<file path="config.mk">
export PLATFORM = asap7
export DESIGN_NAME = serial_add4_flat
export DESIGN_NICKNAME = d
export VERILOG_FILES = /design/src/rtl/arith_pkg.sv /design/src/rtl/serial_add4_if.sv /design/src/rtl/add1.sv /design/src/rtl/and2.sv /design/src/rtl/or2.sv /design/src/rtl/xor2.sv /design/src/rtl/serial_add4.sv /design/src/flat_wrapper.sv
export SDC_FILE = /design/constraint.sdc
export NUM_CORES = 1
export LEC_CHECK = 0
export BUFFER_PORTS_ARGS = -buffer_cell BUFx4_ASAP7_75t_R
export CELL_PAD_IN_SITES_DETAIL_PLACEMENT = 0
export CELL_PAD_IN_SITES_GLOBAL_PLACEMENT = 1
export CORE_UTILIZATION = 44
export CORNER = TC
export CTS_CLUSTER_DIAMETER = 30
export DETAILED_ROUTE_END_ITERATION = 16
export GPL_ROUTABILITY_DRIVEN = 1
export PLACE_DENSITY_LB_ADDON = 0.1
export SLEW_MARGIN = 25
export SYNTH_ARGS = -nofsm -noshare
export SYNTH_HDL_FRONTEND = slang
export SYNTH_SLANG_ARGS = --single-unit
export TNS_END_PERCENT = 1
</file>
<file path="constraint.sdc">
# times in ps, capacitances in fF
create_clock -name clk -period 265 [get_ports clk]
set_clock_uncertainty 20 [all_clocks]
set_input_delay 39.75 -clock clk [delete_from_list [all_inputs] [get_ports clk]]
set_output_delay 39.75 -clock clk [all_outputs]
set_load 0.5 [all_outputs]
</file>
<file path="src/rtl/arith_pkg.sv">
// Shared definitions for the arithmetic group: sequencer state encoding and
// the default datapath width used by the ALU and the serial adder.
package arith_pkg;

    localparam int ALU_WIDTH = 4;

    typedef enum logic [1:0] {
        ST_IDLE  = 2'd0,
        ST_SHIFT = 2'd1,
        ST_DONE  = 2'd2
    } state_t;

endpackage

</file>
<file path="src/rtl/serial_add4_if.sv">
// Start/ready handshake plus result bus for the bit-serial adder.
// Carries an op_sub request line when SERIAL_ADD4_SUB_EN is defined.
interface serial_add4_if #(parameter int WIDTH = 4);

    logic             start;
    logic [WIDTH-1:0] a;
    logic [WIDTH-1:0] b;
    logic             carry_in;
`ifdef SERIAL_ADD4_SUB_EN
    logic             op_sub;
`endif
    logic             ready;
    logic             busy;
    logic             done;
    logic [WIDTH-1:0] sum;
    logic             carry_out;
    logic             overflow;

`ifdef SERIAL_ADD4_SUB_EN
    modport master (
        output start, a, b, carry_in, op_sub,
        input  ready, busy, done, sum, carry_out, overflow
    );
    modport slave (
        input  start, a, b, carry_in, op_sub,
        output ready, busy, done, sum, carry_out, overflow
    );
`else
    modport master (
        output start, a, b, carry_in,
        input  ready, busy, done, sum, carry_out, overflow
    );
    modport slave (
        input  start, a, b, carry_in,
        output ready, busy, done, sum, carry_out, overflow
    );
`endif

endinterface

</file>
<file path="src/rtl/add1.sv">
// One-bit full adder built from gate cells; structural twin of the
// single-bit full subtractor slice.
module add1 (
    input  logic a,
    input  logic b,
    input  logic carry_in,
    output logic out,
    output logic carry_out
);

    logic p;
    logic g;
    logic t;

    // Propagate/generate form: carry_out = g | (p & carry_in) is the majority function.
    xor2 u_xor_p   (.a(a),   .b(b),        .y(p));
    xor2 u_xor_sum (.a(p),   .b(carry_in), .y(out));
    and2 u_and_g   (.a(a),   .b(b),        .y(g));
    and2 u_and_t   (.a(p),   .b(carry_in), .y(t));
    or2  u_or_c    (.a(g),   .b(t),        .y(carry_out));

endmodule

</file>
<file path="src/rtl/and2.sv">
// Two-input AND gate cell.
module and2 (
    input  logic a,
    input  logic b,
    output logic y
);
    assign y = a & b;
endmodule

</file>
<file path="src/rtl/or2.sv">
// Two-input OR gate cell.
module or2 (
    input  logic a,
    input  logic b,
    output logic y
);
    assign y = a | b;
endmodule

</file>
<file path="src/rtl/xor2.sv">
// Two-input XOR gate cell.
module xor2 (
    input  logic a,
    input  logic b,
    output logic y
);
    assign y = a ^ b;
endmodule

</file>
<file path="src/rtl/serial_add4.sv">
// Bit-serial ripple adder: one add1 slice plus a carry flop, LSB first over
// WIDTH cycles. Define SERIAL_ADD4_SUB_EN to add the op_sub (a-b) mode.
module serial_add4
    import arith_pkg::*;
#(
    parameter int WIDTH = ALU_WIDTH,
    parameter int CNT_W = 3
) (
    input logic         clk,
    input logic         rst_n,
    serial_add4_if.slave bus
);

    localparam logic [CNT_W-1:0] LAST_BIT = CNT_W'(WIDTH - 1);

    state_t             state;
    logic [WIDTH-1:0]   a_sr;
    logic [WIDTH-1:0]   b_sr;
    logic               carry_ff;
    logic               msb_cin;
    logic               sub_ff;
    logic [CNT_W-1:0]   cnt;

    logic               ready_q;
    logic               busy_q;
    logic               done_q;
    logic [WIDTH-1:0]   sum_q;
    logic               carry_out_q;
    logic               overflow_q;

    logic               slice_s;
    logic               slice_c;
    logic               op_sub_w;

`ifdef SERIAL_ADD4_SUB_EN
    assign op_sub_w = bus.op_sub;
`else
    assign op_sub_w = 1'b0;
`endif

    add1 u_add1 (
        .a         (a_sr[0]),
        .b         (b_sr[0]),
        .carry_in  (carry_ff),
        .out       (slice_s),
        .carry_out (slice_c)
    );

    // NOTE: every state element uses <= so all updates see pre-edge values;
    // mixing in = here would make shift order depend on statement order.
    always_ff @(posedge clk) begin
        if (!rst_n) begin
            state       <= ST_IDLE;
            a_sr        <= '0;
            b_sr        <= '0;
            carry_ff    <= 1'b0;
            msb_cin     <= 1'b0;
            sub_ff      <= 1'b0;
            cnt         <= '0;
            ready_q     <= 1'b1;
            busy_q      <= 1'b0;
            done_q      <= 1'b0;
            sum_q       <= '0;
            carry_out_q <= 1'b0;
            overflow_q  <= 1'b0;
        end else begin
            case (state)
                ST_IDLE: begin
                    if (bus.start) begin
                        a_sr        <= bus.a;
                        // Subtraction is a + ~b + 1, so only the loaded operand and seed carry change.
                        b_sr        <= op_sub_w ? ~bus.b : bus.b;
                        carry_ff    <= op_sub_w ? 1'b1 : bus.carry_in;
                        sub_ff      <= op_sub_w;
                        cnt         <= '0;
                        sum_q       <= '0;
                        carry_out_q <= 1'b0;
                        overflow_q  <= 1'b0;
                        ready_q     <= 1'b0;
                        busy_q      <= 1'b1;
                        state       <= ST_SHIFT;
                    end
                end

                ST_SHIFT: begin
                    sum_q    <= {slice_s, sum_q[WIDTH-1:1]};
                    a_sr     <= {1'b0, a_sr[WIDTH-1:1]};
                    b_sr     <= {1'b0, b_sr[WIDTH-1:1]};
                    carry_ff <= slice_c;
                    cnt      <= cnt + 1'b1;
                    if (cnt == LAST_BIT) begin
                        // Flags are registered here so they are valid alongside done.
                        msb_cin     <= carry_ff;
                        carry_out_q <= slice_c ^ sub_ff;
                        overflow_q  <= carry_ff ^ slice_c;
                        busy_q      <= 1'b0;
                        done_q      <= 1'b1;
                        state       <= ST_DONE;
                    end
                end

                ST_DONE: begin
                    done_q  <= 1'b0;
                    ready_q <= 1'b1;
                    state   <= ST_IDLE;
                end

                default: begin
                    state   <= ST_IDLE;
                    ready_q <= 1'b1;
                    busy_q  <= 1'b0;
                    done_q  <= 1'b0;
                end
            endcase
        end
    end

    assign bus.ready     = ready_q;
    assign bus.busy      = busy_q;
    assign bus.done      = done_q;
    assign bus.sum       = sum_q;
    assign bus.carry_out = carry_out_q;
    assign bus.overflow  = overflow_q;

endmodule
</file>
<file path="src/flat_wrapper.sv">
// flat-port wrapper written by rule: the top's interface ports become plain ports
module serial_add4_flat import arith_pkg::*;
#(
    parameter int WIDTH = ALU_WIDTH,
    parameter int CNT_W = 3
)
  (clk, rst_n, bus_start, bus_a, bus_b, bus_carry_in, bus_ready, bus_busy, bus_done, bus_sum, bus_carry_out, bus_overflow);
  serial_add4_if #(.WIDTH(WIDTH)) bus_i ();
  input logic clk;
  input logic rst_n;
  input wire logic [$bits(bus_i.start)-1:0] bus_start;
  input wire logic [$bits(bus_i.a)-1:0] bus_a;
  input wire logic [$bits(bus_i.b)-1:0] bus_b;
  input wire logic [$bits(bus_i.carry_in)-1:0] bus_carry_in;
  output wire logic [$bits(bus_i.ready)-1:0] bus_ready;
  output wire logic [$bits(bus_i.busy)-1:0] bus_busy;
  output wire logic [$bits(bus_i.done)-1:0] bus_done;
  output wire logic [$bits(bus_i.sum)-1:0] bus_sum;
  output wire logic [$bits(bus_i.carry_out)-1:0] bus_carry_out;
  output wire logic [$bits(bus_i.overflow)-1:0] bus_overflow;
  assign bus_i.start = bus_start;
  assign bus_i.a = bus_a;
  assign bus_i.b = bus_b;
  assign bus_i.carry_in = bus_carry_in;
  assign bus_ready = bus_i.ready;
  assign bus_busy = bus_i.busy;
  assign bus_done = bus_i.done;
  assign bus_sum = bus_i.sum;
  assign bus_carry_out = bus_i.carry_out;
  assign bus_overflow = bus_i.overflow;
  serial_add4 #(.WIDTH(WIDTH), .CNT_W(CNT_W)) u_core (.clk(clk), .rst_n(rst_n), .bus(bus_i));
endmodule
</file>
=== Word level (Yosys, flattened, before mapping) ===
Cells that the tools add are included.

* Input port bits: 12
* Flip-flop bits (word level): 23
* Logic and storage cells: 58

* Add/sub/neg operators: 1
* Reduce and logical (&&, ||, !) cells: 8
* Multiplexer cells: 24
* Bitwise operators: 9
* Equal/unequal tests: 5

{| class="wikitable"
|+ Operators by type and width
! cell !! number
|-
| 4-bit case mux with 2 select lines || 3
|-
| 4-bit 2-to-1 mux || 3
|-
| 1-bit case mux with 2 select lines || 5
|-
| 2-bit AND reduction || 4
|-
| 1-bit 2-to-1 mux || 7
|-
| 3-bit case mux with 2 select lines || 1
|-
| 3-bit AND reduction || 2
|-
| 2-bit 2-to-1 mux || 2
|-
| 2-bit case mux with 2 select lines || 1
|-
| 3-bit by 1-bit adder with 3-bit output, second input constant || 1
|-
| 3-bit by 2-bit equality test with 1-bit output, second input constant || 1
|-
| 3-bit 2-to-1 mux || 1
|-
| 1-bit inverter || 3
|-
| 1-bit case mux with 3 select lines || 1
|-
| 1-bit bitwise XOR || 3
|-
| 1-bit AND || 2
|-
| 2-bit by 1-bit equality test with 1-bit output, second input constant || 1
|-
| 2-bit equality test, second input constant || 1
|-
| 2-bit zero test || 1
|-
| 2-bit by 1-bit inequality test with 1-bit output, second input constant || 1
|-
| 2-bit inequality test, second input constant || 1
|-
| 2-bit nonzero test || 1
|-
| 1-bit OR || 1
|}

=== Longest topological paths before layout ===
* Depth in word-level cells: 6
* Mapped depth: 6
* Depth with buffers taken out: 5

=== Hierarchy ===
From an unflattened synthesis, not the netlist that was laid out.

* Cells, all modules: 131
* Area total of the unflattened synthesis: 16.927 sq um

{| class="wikitable"
|+ By module, submodules not included
! module !! cells an instance !! times used !! area an instance (sq um)
|-
| serial_add4 || 126 || 1 || 16.111
|-
| xor2 || 1 || 2 || 0.175
|-
| and2 || 1 || 2 || 0.146
|-
| or2 || 1 || 1 || 0.175
|}

=== Worst setup path before layout ===
OpenSTA, ideal clock, no wires.

* Path kind: flip-flop to flip-flop
* From: register u_core.b_sr[0]
* To: register u_core.overflow_q (netlist: u_core.bus.overflow)
* Data required time: 227.2 ps
* Period minus slack after synthesis: 220.0 ps
* Slack: 45.0 ps
* Library setup time: 17.8 ps
* Arrival: 182.2 ps
* Stages on the path, launching flop included: 6
* Cell sequence: DFFHQNx1 > INVx1 > FAx1 > XOR2x2 > AND3x1 > OA21x2

* Cells in the longest elaborated chain, start to end: 6
* Elaborated cells on any way between the ends: 7

{| class="wikitable"
|+ Ends and longest elaborated chain
! item !! RTL line !! RTL
|-
| start: declaration || serial_add4.sv:18 || <nowiki>logic [WIDTH-1:0] b_sr;</nowiki>
|-
| start signal: assignment || serial_add4.sv:72 || <nowiki>b_sr <= op_sub_w ? ~bus.b : bus.b;</nowiki>
|-
| start signal: assignment || serial_add4.sv:88 || <nowiki>b_sr <= {1'b0, b_sr[WIDTH-1:1]};</nowiki>
|-
| 1-bit bitwise XOR || xor2.sv:7 || <nowiki>assign y = a ^ b;</nowiki>
|-
| 1-bit AND || and2.sv:7 || <nowiki>assign y = a & b;</nowiki>
|-
| 1-bit OR (*) || or2.sv:7 || <nowiki>assign y = a | b;</nowiki>
|-
| 1-bit bitwise XOR (*) || serial_add4.sv:95 || <nowiki>overflow_q <= carry_ff ^ slice_c;</nowiki>
|-
| 1-bit 2-to-1 mux (*) || serial_add4.sv:91 || <nowiki>if (cnt == LAST_BIT) begin</nowiki>
|-
| 1-bit case mux with 2 select lines (*) || serial_add4.sv:67 || <nowiki>case (state)</nowiki>
|-
| end signal: assignment || serial_add4.sv:95 ||
|-
| end: declaration || serial_add4.sv:29 || <nowiki>logic overflow_q;</nowiki>
|}

Mark *: on every way between the ends. The rest lies on a longest branch, timed or not. The select of a mux whose other input is x is not followed.
A chain may end at the register's enable or synchronous reset.

=== Final worst setup path ===
* From: register u_core.state[0]
* To: register u_core.sum_q[1] (netlist: u_core.bus.sum[1])

* Cells in the longest elaborated chain, start to end: 3
* Elaborated cells on any way between the ends: 6

{| class="wikitable"
|+ Ends and longest elaborated chain
! item !! RTL line !! RTL
|-
| start: declaration || serial_add4.sv:16 || <nowiki>state_t state;</nowiki>
|-
| start signal: assignment || serial_add4.sv:53 || <nowiki>state <= ST_IDLE;</nowiki>
|-
| start signal: assignment || serial_add4.sv:81 || <nowiki>state <= ST_SHIFT;</nowiki>
|-
| start signal: assignment || serial_add4.sv:98 || <nowiki>state <= ST_DONE;</nowiki>
|-
| 2-bit by 1-bit equality test with 1-bit output / 2-bit zero test (equally long branches) || serial_add4.sv:67 ||
|-
| 2-bit nonzero test (no source line) / 2-bit inequality test (equally long branches) || n/a ||
|-
| 2-bit AND reduction (no source line) || n/a ||
|-
| end signal: assignment || serial_add4.sv:86 || <nowiki>sum_q <= {slice_s, sum_q[WIDTH-1:1]};</nowiki>
|-
| end: declaration || serial_add4.sv:27 || <nowiki>logic [WIDTH-1:0] sum_q;</nowiki>
|}

Several ways; a longest one is shown, not always the timed one.

==> flow_summary.ini <==
[run_status]
status = finished clean

[clock_tree]
ctsHoldBuffers = 4
clk_pin_slew_ps = 43
clk_path_buf_depth = 2
cts_root_buf = BUFx2
cts_tree = built
cts_buffers = 3
clk_latency_ps = 50
post-cts-setup-buffers = 0
cts-resized-gates = 0
htreeDepth = 1
cts.sinks = 23

[pwr]
vdd_drop_max_v = 0.00309
leakage_nw = 17.1
total_power_uw = 216
power.density_nw_per_um2 = 10900

[worst_setup_path]
cp-end-kind = register
r2r_slack_ps = 26
crit_fanout = 15
worst-r2r-cell-count = 3
r2r_start = u_core.state[0]
r2r_end = u_core.bus.sum[1]
crit_type = reg2reg
worstPathRequired_ps = 284
cp.arrival_ps = 258
cp-start-kind = register

[hold_path]
holdPathEnd = u_core.bus.carry_out
holdPathStages = 2
worstHoldStart = rst_n
hold_class = in2reg

[placed_design]
dpl_worst_slack_ps = 28.5
post-place-cells = 183
numPortBuffers = 20
dp_hpwl_um = 201
gp_congestion = 0.486

[global_route]
grt_max_degree = 20
grt-ovfl-total = 0
grt_pass1_wl_um = 468
grt_use_total_pct = 5.72
first_global_vias = 1067

[timing]
drv_slew = 0
timing.final.crit_period_ps = 239
slew_headroom_pct = 75.6
finalCritPeriodShare_pct = 90.4
tightest_slew_ps = 78.1
finalSetupViolations = 0
rsz0062_at_grt = false
fmax_mhz = 4180
hold_viol = 0
fin_ws_ps = 25.5
tns_ps = 0

[floorplanning]
core_um2 = 35.6
start_util_pct = 45.5
row_count = 22
dieArea_um2 = 65.1
pin_count = 21
die_x_um = 8.07
die_h_um = 8.07

[detailed_routing]
wl_per_cell_um = 1.45
first_pass_iters = 2
drt_iter0_drc = 23
via_per_inst = 5.77
routed_wl_um = 277
ant_nets = 0
drcViolationCount = 0
vias = 1102

[final_layout]
final-seq-area_um2 = 6.71
antenna_cells = 0
utilization_pct = 55.5
stdcell_count = 191
fin_nets = 161
multi_input_area_um2 = 7.60
area_growth_pct = 21.9
final.fill_count = 202
layout-drive-gt1-share_pct = 44.2

[synthesis]
synth-adder-area-share_pct = 1.26
synth_compound_area_share_pct = 29.5
synthSimpleGateAreaFrac_pct = 15.1
postSynthCellCount = 123
syn_nets = 136
ys_ff_latch = 23
syn_area_per_cell_um2 = 0.132
ys_types = 28
yosys_warnings = 1
yosysSeqAreaShare_pct = 41.4
synth_comb_area_leader = compound AO/OA/AOI/OAI gates
synthesis.area_um2 = 16.2
synthXorXnorAreaFrac_pct = 0.989

[flow_run]
cap_violations = 0
==> where the power goes <==
| group | total (mW) | internal (mW) | switching [mW] |
|---|---|---|---|
| clock network | 0.0602 | 0.0275 | 0.0327 |
| logic | 0.0415 | 0.0224 | 0.0190 |
| registers | 0.114 | 0.109 | 0.00469 |
| total | 0.216 | 0.159 | 0.0564 |
==> cell usage in the layout (no fill, tap or decap), types with 3 or more instances in the layout <==
| cell | Yosys | routed |
|---|---|---|
| INVx1 | 23 | 23 |
| DFFHQNx1 | 23 | 23 |
| BUFx4 | 0 | 20 |
| AND2x2 | 12 | 12 |
| OA21x2 | 12 | 12 |
| AO32x1 | 7 | 7 |
| NAND2x1 | 7 | 7 |
| BUFx2 | 3 | 7 |
| OA211x2 | 5 | 5 |
| AOI221x1 | 4 | 4 |
| AO22x1 | 3 | 3 |
| AO21x1 | 3 | 3 |
| AND3x1 | 3 | 3 |
| BUFx3 | 0 | 3 |
==> cell families (layout without fill, tap and decap cells) <==
logic type,Yosys count,count (layout)
AOI/OAI and AO/OA,39,39
xor gates and xnor gates,1,1
and+or+nand+nor,27,27
buffers and inverters,32,56
adders and majority gates,1,1
DFF,23,23
==> per-layer routing <==
layer,track usage (%),vias up,wire [um]
M6,0,0,0
M1,-,463,-
M5,2.05,0,12
M3,10.6,43,130
M4,2.96,18,18
M7,0,-,0
M2,12.5,578,115
==> cells in the mapped netlist, drive strengths merged <==
cell type | n | area share, %
AOI211 | 1 | 1.1
AOI221 | 4 | 5.0
AND2 | 12 | 6.5
BUF | 7 | 4.6
OAI22 | 1 | 0.90
FA | 1 | 1.3
AO21 | 4 | 2.2
DFFHQN | 23 | 41
OR4 | 1 | 0.63
INV | 25 | 7.2
OR3 | 1 | 0.54
OA211 | 5 | 3.6
OAI21 | 1 | 0.72
AND3 | 3 | 1.6
AND4 | 1 | 0.63
AO22 | 3 | 2.4
XOR2 | 1 | 0.99
NOR2 | 2 | 1.4
AO221 | 1 | 0.90
NAND2 | 7 | 3.8
AO32 | 7 | 5.0
OA21 | 12 | 7.6
==> stage by stage <==
stage               cell area, um2  hold slack [ps]
floorplan                     16.2             34.0
global placement              19.1             41.4
detailed placement            19.1             40.4
CTS                           19.8             1.49
global route                  19.8             1.28
finish                        19.8             2.68
==> critical path: stages, from the launching register on <==
cell and delay (ps):
DFFHQNx1 91, AO21x2 56, AO32x1 38, AND2x2 21
==> how the worst max path moves through the flow <==
| stage | to | slack [ps] | cells after the start | from |
|---|---|---|---|---|
| after floorplan | u_core.bus.overflow | 45 | 5 | u_core.b_sr[0] |
| after global routing | u_core.b_sr[0] | 20 | 5 | u_core.state[0] |
| final | u_core.bus.sum[1] | 26 | 3 | u_core.state[0] |
| after global placement | u_core.carry_ff | 32 | 5 | u_core.state[0] |
| after detailed placement | u_core.carry_ff | 28 | 5 | u_core.state[0] |
| after CTS | u_core.bus.sum[1] | 26 | 3 | u_core.state[0] |
==> area by class of cell <==
class,instances,share of cell area (%)
multi-input cells,68,38.4
flip-flops and latches,23,33.9
repair buffers,27,13.1
well taps,44,6.49
inverters,25,5.90
clock buffers,4,2.14
==> flip-flops by register name, summed over array words and instances (netlist names) <==
name,flops
u_core.a_sr,4
u_core.b_sr,4
u_core.bus.busy,1
u_core.bus.carry_out,1
u_core.bus.done,1
u_core.bus.overflow,1
u_core.bus.ready,1
u_core.bus.sum,4
u_core.carry_ff,1
u_core.cnt,3
u_core.state,2
No activity file was read; power rests on OpenSTA's default activity.
